$ cat src/rtl/csi2_pkg.sv
// Shared CSI-2 receive definitions: data types, depacketizer FSM states,
// header layout and the Hamming ECC parity masks.
package csi2_pkg;

  localparam logic [5:0] DT_FS   = 6'h00;
  localparam logic [5:0] DT_FE   = 6'h01;
  localparam logic [5:0] DT_LS   = 6'h02;
  localparam logic [5:0] DT_LE   = 6'h03;
  localparam logic [5:0] DT_RAW8 = 6'h2A;

  // Data types below this value are short packets.
  localparam logic [5:0] DT_SHORT_LIMIT = 6'h10;

  typedef enum logic [2:0] {
    ST_IDLE,
    ST_HDR,
    ST_PAYLOAD,
    ST_CRC,
    ST_DROP
  } rx_state_e;

  typedef struct packed {
    logic [7:0]  ecc;
    logic [15:0] wc;
    logic [7:0]  di;
  } csi2_hdr_t;

  // Parity bit gi covers the header bits {WC, DI} set in ECC_MASK[gi].
  localparam logic [5:0][23:0] ECC_MASK = {
    24'hEFFC00, 24'hDF03F0, 24'hB8E38E,
    24'h749A6D, 24'hF2555B, 24'hF12CB7
  };

endpackage

$ cat src/rtl/csi2_rx_ecc.sv
// Combinational CSI-2 header ECC generator: 24 header bits {WC, DI} to the
// 6 Hamming parity bits. Usable by both RX checking and TX generation.
module csi2_rx_ecc
  import csi2_pkg::*;
(
  input  logic [23:0] data,
  output logic [5:0]  ecc
);

  for (genvar gi = 0; gi < 6; gi++) begin : g_parity
    assign ecc[gi] = ^(data & ECC_MASK[gi]);
  end

endmodule

$ cat src/rtl/csi2_rx_depacketizer.sv
// CSI-2 2-lane packet decoder that regenerates a CMOS-style fv/lv/dvalid bus.
// Define CSI2_RX_ECC_CHECK_EN to check header ECC and report ecc_err_o.
module csi2_rx_depacketizer
  import csi2_pkg::*;
#(
  parameter logic [1:0] VC       = 2'd0,
  parameter logic [7:0] DT_PIXEL = 8'h2A
) (
  input  logic        byte_clk_i,
  input  logic        reset_i,
  input  logic [15:0] hs_data_i,
  input  logic        hs_valid_i,
  output logic [15:0] pixdata_o,
  output logic        dvalid_o,
  output logic        fv_o,
  output logic        lv_o,
  output logic        pkt_err_o,
  output logic        ecc_err_o
);

  rx_state_e   state_reg;
  logic [7:0]  di_reg;
  logic [7:0]  wc_lo_reg;
  logic [14:0] cnt_reg;
  logic        hs_valid_prev_reg;

  csi2_hdr_t   hdr;
  logic [5:0]  dt;
  logic        vc_match;
  logic        pix_match;
  logic        ecc_bad;
  logic        unused_bits;

  // The full header is only complete while word 1 is on the bus in ST_HDR.
  assign hdr       = {hs_data_i[15:8], hs_data_i[7:0], wc_lo_reg, di_reg};
  assign dt        = hdr.di[5:0];
  assign vc_match  = (hdr.di[7:6] == VC);
  assign pix_match = vc_match && ({2'b00, dt} == DT_PIXEL);

`ifdef CSI2_RX_ECC_CHECK_EN
  logic [5:0] ecc_calc;

  csi2_rx_ecc u_ecc (
    .data ({hdr.wc, hdr.di}),
    .ecc  (ecc_calc)
  );

  assign ecc_bad     = (ecc_calc != hdr.ecc[5:0]);
  assign unused_bits = ^hdr.ecc[7:6];
`else
  assign ecc_bad     = 1'b0;
  assign unused_bits = ^hdr.ecc;
`endif

  always_ff @(posedge byte_clk_i or posedge reset_i) begin
    if (reset_i) begin
      state_reg         <= ST_IDLE;
      di_reg            <= '0;
      wc_lo_reg         <= '0;
      cnt_reg           <= '0;
      // Held high so a packet already in flight at release is skipped.
      hs_valid_prev_reg <= 1'b1;
      pixdata_o         <= '0;
      dvalid_o          <= 1'b0;
      fv_o              <= 1'b0;
      lv_o              <= 1'b0;
      pkt_err_o         <= 1'b0;
      ecc_err_o         <= 1'b0;
    end else begin
      hs_valid_prev_reg <= hs_valid_i;
      dvalid_o          <= 1'b0;
      pkt_err_o         <= 1'b0;
      ecc_err_o         <= 1'b0;

      case (state_reg)
        ST_IDLE: begin
          if (hs_valid_i && !hs_valid_prev_reg) begin
            di_reg    <= hs_data_i[7:0];
            wc_lo_reg <= hs_data_i[15:8];
            state_reg <= ST_HDR;
          end
        end

        ST_HDR: begin
          if (!hs_valid_i) begin
            pkt_err_o <= 1'b1;
            state_reg <= ST_IDLE;
          end else if (ecc_bad) begin
            ecc_err_o <= 1'b1;
            state_reg <= ST_DROP;
          end else if (dt < DT_SHORT_LIMIT) begin
            if (vc_match) begin
              case (dt)
                DT_FS:   fv_o <= 1'b1;
                DT_FE:   fv_o <= 1'b0;
                DT_LS:   lv_o <= 1'b1;
                DT_LE:   lv_o <= 1'b0;
                default: ;
              endcase
            end
            state_reg <= ST_DROP;
          end else if (hdr.wc[0]) begin
            pkt_err_o <= 1'b1;
            state_reg <= ST_DROP;
          end else if (hdr.wc == 16'd0) begin
            state_reg <= ST_CRC;
          end else begin
            cnt_reg   <= hdr.wc[15:1];
            state_reg <= ST_PAYLOAD;
          end
        end

        ST_PAYLOAD: begin
          if (!hs_valid_i) begin
            pkt_err_o <= 1'b1;
            state_reg <= ST_IDLE;
          end else begin
            if (pix_match) begin
              pixdata_o <= hs_data_i;
              dvalid_o  <= 1'b1;
            end
            cnt_reg <= cnt_reg - 15'd1;
            if (cnt_reg == 15'd1) begin
              state_reg <= ST_CRC;
            end
          end
        end

        ST_CRC: begin
          if (!hs_valid_i) begin
            pkt_err_o <= 1'b1;
            state_reg <= ST_IDLE;
          end else begin
            state_reg <= ST_DROP;
          end
        end

        ST_DROP: begin
          if (!hs_valid_i) begin
            state_reg <= ST_IDLE;
          end
        end

        default: state_reg <= ST_IDLE;
      endcase
    end
  end

endmodule

$ cat config.mk
export PLATFORM = ihp-sg13g2
export DESIGN_NAME = csi2_rx_depacketizer
export DESIGN_NICKNAME = d
export VERILOG_FILES = /design/src/rtl/csi2_pkg.sv /design/src/rtl/csi2_rx_ecc.sv /design/src/rtl/csi2_rx_depacketizer.sv
export SDC_FILE = /design/constraint.sdc
export NUM_CORES = 1
export LEC_CHECK = 0
export BUFFER_PORTS_ARGS = -buffer_cell sg13g2_buf_2
export CORE_AREA = 22 22 121 124
export CTS_CLUSTER_SIZE = 6
export DETAILED_ROUTE_END_ITERATION = 12
export DIE_AREA = 0 0 143 146
export PLACE_DENSITY = 0.76
export SKIP_CTS_REPAIR_TIMING = 1
export SLEW_MARGIN = 20
export SYNTH_ARGS = -nofsm -noshare
export SYNTH_HDL_FRONTEND = slang
export SYNTH_HIERARCHICAL = 1
export SYNTH_SLANG_ARGS = --single-unit
$ cat constraint.sdc
create_clock -name byte_clk_i -period 1.7 [get_ports byte_clk_i]
set_clock_uncertainty 0.1 [all_clocks]
set_input_delay 0.425 -clock byte_clk_i [delete_from_list [all_inputs] [get_ports byte_clk_i]]
set_output_delay 0.425 -clock byte_clk_i [all_outputs]
set_load 0.1 [all_outputs]
# After elaboration in Yosys (flattened, before gate mapping)
# Cells that the tools add are included.
# totals
reg_bits,55
inputBits,19
# op_classes
add_sub_neg,1
order_cmp,1
eq_ne,17
n_mux,26
n_reduce_logical,17
# ops
operator,n
$mux W15,5
$pmux W15 S2,1
$mux W3,8
$logic_not A16 Y1,1
$eq A15 B1 Y1 const B,1
$pmux W3 S5,1
$sub A15 B1 Y15 const B,1
$ne A2 B2 Y1 const B,7
$eq A6 B2 Y1 const B,2
$reduce_and A5 Y1,2
$mux W1,8
$eq A3 B2 Y1 const B,2
$eq A6 B1 Y1 const B,1
$eq A6 B6 Y1 const B,1
$logic_not A6 Y1,1
$lt A6 B5 Y1 const B,1
$pmux W1 S2,3
$reduce_and A3 Y1,2
$reduce_and A6 Y1,1
$reduce_bool A2 Y1,3
$eq A3 B1 Y1 const B,1
$eq A3 B3 Y1 const B,1
$logic_not A3 Y1,1
$ne A3 B3 Y1 const B,1
other kinds (5),6

# Depth between registers and ports, before layout
# Gate-level depths: netlist (run 1).
# depth
word_depth,6
mapped_depth,8
mapped_depth_nobuf,5

# Least setup slack after synthesis (run 1)
# OpenSTA, ideal clock, no wires.
# synth_path
path_type,in2reg
startpoint,in hs_valid_i
endpoint,reg pixdata_o[0]
setup_time_ps,124
t_arrival_ps,1201
path_slack_ps,276
path_stages,6
n_path_buf,2
path_cell_list,inv_1 -> nor4_1 -> nand3_1 -> buf_4 -> buf_2 -> mux2_1
# synth_between
elab_chain_cells,1
# synth_lines
element,line,rtl
start: declaration,csi2_rx_depacketizer.sv:12,"input logic hs_valid_i,"
$reduce_and A3 Y1 (no line),n/a,
end signal: assignment,csi2_rx_depacketizer.sv:119,pixdata_o <= hs_data_i;
end: declaration,csi2_rx_depacketizer.sv:13,"output logic [15:0] pixdata_o,"
# No other way between the ends.
# A chain may end at the register's enable or synchronous reset.

# Final worst setup path (run 1)
# layout_path
startpoint,reg cnt_reg[0]
endpoint,reg cnt_reg[10]
# layout_between
elab_chain_cells,3
# layout_lines
element,line,rtl
start: declaration,csi2_rx_depacketizer.sv:24,logic [14:0] cnt_reg;
start signal: assignment,csi2_rx_depacketizer.sv:108,cnt_reg <= hdr.wc[15:1];
start signal: assignment,csi2_rx_depacketizer.sv:122,cnt_reg <= cnt_reg - 15'd1;
$sub A15 B1 Y15,csi2_rx_depacketizer.sv:122,
$mux W15,csi2_rx_depacketizer.sv:114,if (!hs_valid_i) begin
$pmux W15 S2,csi2_rx_depacketizer.sv:75,case (state_reg)
# No other way between the ends. The select of a mux whose other input is x is not followed.

==> impl_metrics.tcl, run 1 <==
set metrics [dict create \
    gp_congestion 0.511 \
    tap_cells 0 \
    chipHeight_um 146 \
    synth-xor-area-share_pct 0 \
    tritoncts "built" \
    ys_seq_elements 55 \
    hold_viol_final 0 \
    route.detailed.drc 0 \
    path_cells "nor4_2 -> nand3_1 -> or4_1 -> o21ai_1 -> a22oi_1" \
    finalCritPeriodShare_pct 82.8 \
    comb_power_share_pct 23.6 \
    portBuffers 38 \
    die_area_sq_mm 0.0209 \
    syn_inst 264 \
    ioPinCount 40 \
    r2r_slack_ps 290 \
    core_sq_mm 0.00972 \
    min_period_ps 1410 \
    syn_to_final_growth_pct 12.1 \
    start_util_pct 50.3 \
    min_path_type "reg2reg" \
    drtIter0Drc 151 \
    placementRows 26 \
    final_antenna_net_count 0 \
    slowest_stage "nand3_1" \
    vias 2189 \
    max_stage_delay_ps 320 \
    startpoint_type "flop" \
    hold-path-cell-count 2 \
    postSynthNetCount 283 \
    synth.avg_cell_area_sq_um 18.5 \
    grt_overflow 0 \
    synth_mux_area_share_pct 11.5 \
    drive_gt1_share_pct 18.0 \
    grt_max_degree 9 \
    hold_end "cnt_reg[11]" \
    clock_path_buffers 2 \
    timing.rr.start "cnt_reg[0]" \
    grt_pass1_wl_mm 14.4 \
    end_kind "flop" \
    drv_fanout 0 \
    internal-power_mw 2.88 \
    yosys_most_used_dff "dfrbpq_1" \
    wl_per_cell_um 28.2 \
    antennaDiodeCount 0 \
    status "complete, no violations" \
    cp.required_ps 1710 \
    grt_pass1_vias 2247 \
    synth-simple-area-share_pct 17.0 \
    setup_tns_ps 0 \
    hp-start "cnt_reg[11]" \
    drt-total-wl_mm 9.26 \
    dp_hpwl_mm 7.38 \
    seqPwrFrac_pct 64.8 \
    dieWidth_um 143 \
    slew-limit-headroom_pct 88.2 \
    cp.arrival_ps 1420 \
    maxCapViolCount 0 \
    clkPwrFrac_pct 11.6 \
    setup_viol 0 \
    final_cell_mix "dfrbpq_1 (55), buf_2 (46), mux2_1 (31)" \
    clk_latency_ps 230 \
    first_pass_iters 4 \
    syn_area_sq_mm 0.00489 \
    path_class "reg2reg" \
    ys_seq_area_share_pct 55.1 \
    synth_area_leader_cell "dfrbpq_1" \
    switching_share_pct 26.5 \
    utilization_pct 56.4 \
    worstRegToRegCells 5 \
    clockRootBuffer "buf_4" \
    antenna_found_initial 0 \
    synth.top_cell.area_share_pct 55.1 \
    cts_made_buffers 9 \
    rsz0062_at_grt "no" \
    p_sw_mw 1.04 \
    clk_pin_slew_ps 50 \
    yosys.cell_types.count 29 \
    tightest_slew_ps 297 \
    nNetsFinal 348 \
    synth-warning-count 3 \
    slew_viol_final 0 \
    largest_reg_flops 16 \
    final_common_cell "dfrbpq_1" \
    yosys-top-cells-area "dfrbpq_1 (55%), mux2_1 (12%), o21ai_1 (4.3%)" \
    synth_compound_area_share_pct 10.6 \
    timing.rr.end "cnt_reg[10]" \
    max_freq_mhz 710 \
    p_leak_nw 293 \
    clkSinkCount 55 \
    ctsHtreeMaxLevel 3 \
    ir_worst_vdd_mv 5.43 \
    critPathMaxFanout 7 \
    grt.total_usage_pct 6.30 \
    viasPerCell 6.67 \
    synth_comb_area_leader "simple AND/OR/NAND/NOR gates" \
    power_per_cell_area_mw_per_mm2 715 \
]
## metal layers
layer	part of all wire (%)	global-route usage [%]	vias up	routed length, um
Metal3	42	9.25	71	3920
Metal5	0	0	-	0
Metal4	5.2	0	0	478
Metal1	-	-	1112	-
Metal2	52	16.8	1006	4850
## how the worst max path moves through the flow
stage          cells past startpoint  slack [ps]           to    startpoint
3_3_place_gp                       8         130  cnt_reg[11]  hs_data_i[1]
6_report                           5         290  cnt_reg[10]    cnt_reg[0]
3_5_place_dp                       8         130  cnt_reg[11]  hs_data_i[1]
2_1_floorplan                      1           4   cnt_reg[0]       reset_i
4_1_cts                            5         310  cnt_reg[10]    cnt_reg[1]
5_1_grt                            7         180   cnt_reg[3]  state_reg[0]
## Yosys cell counts, types with 2 or more instances
cell / count
nand4_1: 7
nor3_1: 4
nor2_1: 10
mux2_1: 31
or4_1: 3
o21ai_1: 23
nand3_1: 16
and2_1: 2
nor4_1: 9
a21oi_1: 10
nand2b_1: 8
a21o_1: 4
or2_1: 4
nand2_1: 18
buf_1: 8
inv_1: 20
dfrbpq_1: 55
a22oi_1: 14
buf_2: 4
buf_4: 5
## logic make-up after synthesis
logic type / Yosys count
simple gates: 88
flops: 55
compound gates: 52
buf+inv: 37
mux: 31
other cells: 1
## per-stage QoR
stage | setup WS (ps) | power (mW) | hold WS (ps) | cells | cell area (sq um)
final | 292 | 3.92 | 207 | 328 | 5480
after global routing | 184 | 4.09 | 224 | 328 | 5480
after CTS | 310 | 3.92 | 206 | 328 | 5480
after detailed placement | 134 | 3.47 | 191 | 318 | 5340
after global placement | 131 | 3.44 | 192 | 318 | 5340
after floorplan | 3.55 | 3.19 | 176 | 264 | 4890
## critical path: cells and delay by family, from the launching register on
kind,cells,cell delay (ps)
AOI/OAI and AO/OA,2,140
DFF,1,230
and+or+nand+nor,3,820
## power groups by stage
stage,Sequential (mW),Clock (mW),Combinational (mW)
floorplan,2.58,0,0.607
global route,2.58,0.508,1.01
CTS,2.54,0.466,0.915
detailed placement,2.56,0,0.904
finish,2.54,0.456,0.923
global placement,2.55,0,0.889
## final cells by class
type / instances / area [sq um]
inverter: 20 / 109
multi-input combinational: 171 / 1910
timing repair buffer: 71 / 622
tie: 1 / 7.26
sequential: 55 / 2690
clock inverter: 1 / 5.44
fill: 528 / 4240
clock buffer: 9 / 131
Power figures use the tool's default switching activity.
==> run 2: changes to the inputs <==
--- a/config.mk
+++ b/config.mk
@@ -6,11 +6,11 @@
 export NUM_CORES = 1
 export LEC_CHECK = 0
 export BUFFER_PORTS_ARGS = -buffer_cell sg13g2_buf_2
-export CORE_AREA = 22 22 121 124
+export CORE_AREA = 22 22 116 119
 export CTS_CLUSTER_SIZE = 6
 export DETAILED_ROUTE_END_ITERATION = 12
-export DIE_AREA = 0 0 143 146
-export PLACE_DENSITY = 0.76
+export DIE_AREA = 0 0 138 141
+export PLACE_DENSITY = 0.8
 export SKIP_CTS_REPAIR_TIMING = 1
 export SLEW_MARGIN = 20
 export SYNTH_ARGS = -nofsm -noshare
==> constraint.sdc (replaced) <==
create_clock -name byte_clk_i -period 1.5 [get_ports byte_clk_i]
set_clock_uncertainty 0.1 [all_clocks]
set_input_delay 0.375 -clock byte_clk_i [delete_from_list [all_inputs] [get_ports byte_clk_i]]
set_output_delay 0.375 -clock byte_clk_i [all_outputs]
set_load 0.1 [all_outputs]
==> run 2 against run 1 <==
Clock-buffer cell count unchanged. Power increased by 14%. Maximum frequency increased by 6.0%. Critical path depth unchanged. Clock power increased by 14%. Cell area increased by 2.5%. Global-route usage increased by 0.42 points. Non-clock buffer count increased by 16. Combinational power increased by 15%. Setup slack got worse by 120 ps. Sequential power increased by 13%. Register-to-register slack got worse by 120 ps.
==> impl_metrics.tcl, run 2 (synthesis gave the netlist of run 1 again) <==
set metrics [dict create \
    seqCellArea_sq_mm 0.00269 \
    seqPwrFrac_pct 64.5 \
    startpoint_type "flop" \
    tritoncts "built" \
    drtIter0Drc 152 \
    critPathMaxFanout 5 \
    slowest_stage "nand4_1" \
    cp.required_ps 1500 \
    clockRootBuffer "buf_4" \
    rsz0062_at_grt "no" \
    path_class "reg2reg" \
    fill_cells 428 \
    grt_overflow 0 \
    clk_pin_slew_ps 50 \
    finalCritPeriodShare_pct 88.6 \
    min_path_type "in2reg" \
    dp_hpwl_mm 7.56 \
    portBuffers 38 \
    route.detailed.drc 0 \
    tap_cells 0 \
    clock_path_buffers 2 \
    viasPerCell 6.53 \
    ctsHtreeMaxLevel 3 \
    comb_power_share_pct 23.9 \
    gp_congestion 0.529 \
    clk_latency_ps 230 \
    final_antenna_net_count 0 \
    first_pass_iters 4 \
    p_sw_mw 1.18 \
    syn_to_final_growth_pct 14.9 \
    placementRows 25 \
    cp_top_family "simple AND/OR/NAND/NOR gates" \
    largest_reg_flops 16 \
    wl_per_cell_um 27.3 \
    drive_gt1_share_pct 18.0 \
    slew-limit-headroom_pct 90.7 \
    max_freq_mhz 753 \
    nNetsFinal 364 \
    switching_share_pct 26.4 \
    drt-total-wl_mm 9.38 \
    cp.arrival_ps 1330 \
    antenna_found_initial 0 \
    max_stage_delay_ps 250 \
    start_util_pct 55.2 \
    multi_input_area_sq_mm 0.00191 \
    ir_worst_vdd_mv 10.5 \
    setup_tns_ps 0 \
    p_leak_nw 235 \
    clkPwrFrac_pct 11.7 \
    min_period_ps 1330 \
    cts_made_buffers 9 \
    drv_fanout 0 \
    grt_pass1_wl_mm 14.4 \
    end_kind "flop" \
    critical_path_buf_inv_count 0 \
    tightest_slew_ps 232 \
    hold_viol_final 0 \
    dieWidth_um 138 \
    grt_max_degree 9 \
    status "complete, no violations" \
    core_sq_mm 0.00885 \
    vias 2245 \
    grt_pass1_vias 2290 \
    antennaDiodeCount 0 \
    clkSinkCount 55 \
    chipHeight_um 141 \
    final_common_cell "dfrbpq_1" \
    power_per_cell_area_mw_per_mm2 794 \
    setup_viol 0 \
    internal-power_mw 3.28 \
    die_area_sq_mm 0.0195 \
    final_cell_mix "dfrbpq_1 (55), buf_2 (44), buf_1 (37)" \
    path_cells "nor4_2 -> nand4_1 -> o21ai_1 -> nand3_1 -> a22oi_1" \
    slew_viol_final 0 \
    grt.total_usage_pct 6.72 \
    ioPinCount 40 \
    utilization_pct 63.4 \
    maxCapViolCount 0 \
]
run 2: worst register-to-register path, stage by stage (launching register included):
cell	delay (ps)
dfrbpq_1	240
nor4_2	220
nand4_1	250
o21ai_1	140
nand3_1	130
a22oi_1	100
run 2: cell type report:
type / instances / share of cell area [%]
Clock inverter: 1 / 0.0970
Inverter: 20 / 1.97
Tie cell: 1 / 0.129
Multi-Input combinational cell: 171 / 34.0
Sequential cell: 55 / 48.0
Clock buffer: 9 / 2.33
Timing Repair Buffer: 87 / 13.4
run 2: layer usage:
layer | share of wire (%) | up-vias | wire [um] | GRT usage (%)
Metal5 | 0 | - | 0 | 0
Metal4 | 3.3 | 0 | 309 | 0.0490
Metal3 | 45 | 59 | 4220 | 10.5
Metal2 | 52 | 1042 | 4850 | 17.2
Metal1 | - | 1144 | - | -
run 2: per-stage QoR:
step | area [sq um] | hold slack, ps | instances | worst slack, ps | power (mW)
4_1_cts | 5600 | 192 | 343 | 135 | 4.45
6_report | 5610 | 211 | 344 | 172 | 4.45
3_5_place_dp | 5460 | 209 | 333 | 13.5 | 3.94
2_1_floorplan | 4890 | 176 | 264 | 126 | 3.61
3_3_place_gp | 5450 | 196 | 332 | 58.2 | 3.90
5_1_grt | 5610 | 187 | 344 | 109 | 4.64
run 2: worst paths after layout:
kind,from,end,slack (ps),cells after the start
max in group asynchronous,reset_i,dvalid_o,520,5
max,cnt_reg[1],cnt_reg[13],170,5
max reg2reg,cnt_reg[1],cnt_reg[13],170,5
min reg2reg,pixdata_o[11],pixdata_o[11],220,1
min in group asynchronous,reset_i,pixdata_o[8],290,2
min,hs_data_i[10],wc_lo_reg[2],210,3
run 2: power groups by stage:
stage	Combinational (mW)	Clock (mW)	Sequential, mW
CTS	1.05	0.536	2.87
global route	1.16	0.576	2.91
global placement	1.02	0	2.88
finish	1.06	0.521	2.87
detailed placement	1.05	0	2.89
floorplan	0.688	0	2.92
==> run 3: changes to the inputs <==
==> constraint.sdc (replaced) <==
create_clock -name byte_clk_i -period 1.3 [get_ports byte_clk_i]
set_clock_uncertainty 0.1 [all_clocks]
set_input_delay 0.195 -clock byte_clk_i [delete_from_list [all_inputs] [get_ports byte_clk_i]]
set_output_delay 0.195 -clock byte_clk_i [all_outputs]
set_load 0.1 [all_outputs]
==> run 3 against run 2 <==
Core utilization up 1.0 points. Worst hold slack worse by 190 ps. Register-to-register slack worse by 110 ps. Power up 16%. Routed wire length up 1.1%. Sequential share of layout area down 0.69 points. Clock-buffer cell count unchanged. Die area unchanged. Cell count up 1.2%. Critical path depth unchanged. Critical path type unchanged. Critical endpoint is now cnt_reg[14]. Largest power group unchanged.
==> impl_metrics.tcl, run 3 (synthesis gave the netlist of run 1 again) <==
set metrics [dict create \
    final_cell_mix "dfrbpq_1 (53), buf_2 (53), mux2_1 (31), buf_1 (31), o21ai_1 (23)" \
    tightest_slew_ps 263 \
    clk_pin_slew_ps 50 \
    vias 2263 \
    finalCritPeriodShare_pct 95.6 \
    design_area_sq_mm 0.00570 \
    clock_path_buffers 2 \
    max_freq_mhz 804 \
    cp.arrival_ps 1250 \
    grt_pass1_vias 2212 \
    nNetsFinal 368 \
    power_per_cell_area_mw_per_mm2 909 \
    portBuffers 38 \
    top_layer "Metal5" \
    antennaDiodeCount 0 \
    seqCellArea_sq_mm 0.00270 \
    dp_hpwl_mm 7.66 \
    cp.required_ps 1310 \
    wl_metal3_mm 4.09 \
    slew-limit-headroom_pct 89.5 \
    slew_viol_final 0 \
    routedLengthmetal2_mm 4.97 \
    drive_gt1_share_pct 22.4 \
    end_kind "flop" \
    ir_worst_vdd_mv 8.86 \
    max_stage_delay_ps 220 \
    route.detailed.drc 0 \
    largest_reg_flops 16 \
    grt_pass1_wl_mm 14.4 \
    drv_fanout 0 \
    final_antenna_net_count 0 \
    dieWidth_um 138 \
    placementRows 25 \
    tritoncts "built" \
    drt-total-wl_mm 9.48 \
    p_leak_nw 233 \
    status "complete, no violations" \
    path_cells "nor3_1 -> nand4_1 -> o21ai_1 -> nand3_1 -> a22oi_1" \
    setup_tns_ps 0 \
    antenna_found_initial 0 \
    maxCapViolCount 0 \
    fill_cells 414 \
    slowest_stage "dfrbpq_1" \
    dpl-instance-area_sq_mm 0.00552 \
    grt.total_usage_pct 6.67 \
    gp_congestion 0.520 \
    viasPerCell 6.50 \
    grt_max_degree 9 \
    path_class "reg2reg" \
    ioPinCount 40 \
    drtIter0Drc 146 \
    tap_cells 0 \
    rsz0062_at_grt "no" \
    clkSinkCount 55 \
    cp_top_family "simple AND/OR/NAND/NOR gates" \
    multi_input_area_sq_mm 0.00193 \
    min_period_ps 1240 \
    grt_overflow 0 \
    start_util_pct 55.2 \
    min_path_type "in2reg" \
    critPathMaxFanout 5 \
    ctsHtreeMaxLevel 3 \
    clk_latency_ps 230 \
    wl_per_cell_um 27.2 \
    wl_metal4_um 401 \
    syn_to_final_growth_pct 16.7 \
    core_sq_mm 0.00885 \
    cts_made_buffers 9 \
    chipHeight_um 141 \
    clockRootBuffer "buf_4" \
    critical_path_buf_inv_count 0 \
    setup_viol 0 \
    hold_viol_final 0 \
    startpoint_type "flop" \
    first_pass_iters 4 \
    die_area_sq_mm 0.0195 \
]
-- run 3: changes by cell type in the layout (fill, tap and decap cells not counted), moves of 2 or more --
cell,previous run,this run
nor2_1,10,8
buf_1,37,31
buf_2,44,53
dfrbpq_1,55,53
dfrbpq_2,0,2
nor2_2,0,2
-- run 3: layout make-up --
type	instances	area share (%)
clock buffer	9	2.29
tie	1	0.127
clock inverter	1	0.0955
multi-input combinational	171	33.9
sequential	55	47.3
inverter	20	1.94
timing repair buffer	91	14.3
-- run 3: worst paths after layout --
kind / start / endpoint / slack, ps / depth (start not counted)
max in group asynchronous: reset_i / pixdata_o[0] / 640 / 4
max reg2reg: cnt_reg[6] / cnt_reg[14] / 60 / 5
min reg2reg: cnt_reg[7] / cnt_reg[7] / 220 / 2
min in group asynchronous: reset_i / cnt_reg[0] / 130 / 2
min: hs_data_i[8] / wc_lo_reg[0] / 20 / 3
max: cnt_reg[6] / cnt_reg[14] / 60 / 5
-- run 3: per-layer routing --
metal	vias to the layer above	track usage, %
Metal1	1152	-
Metal2	1028	17.7
Metal3	81	9.98
Metal4	2	0.122
Metal5	-	0
-- run 3: report_power, final --
group	internal, mW	switching [mW]
Clock	0.257	0.329
Combinational	0.557	0.761
Sequential	3.01	0.267
-- run 3: per-stage QoR --
stage	setup WS (ps)	total power, mW	instances	hold slack [ps]	utilization, %
2_1_floorplan	30.0	4.17	264	176	-
3_3_place_gp	26.4	4.53	337	195	62.4
3_5_place_dp	2.29	4.58	337	204	62.4
4_1_cts	22.3	5.16	347	13.4	64.0
5_1_grt	0.902	5.40	348	13.7	64.5
6_report	56.7	5.18	348	22.6	64.5
-- run 3: worst register-to-register path, delay by kind of cell (launching register included) --
family | cells | stage delay, ps
DFF | 1 | 220
AOI/OAI and AO/OA | 2 | 260
and+or+nand+nor | 3 | 540
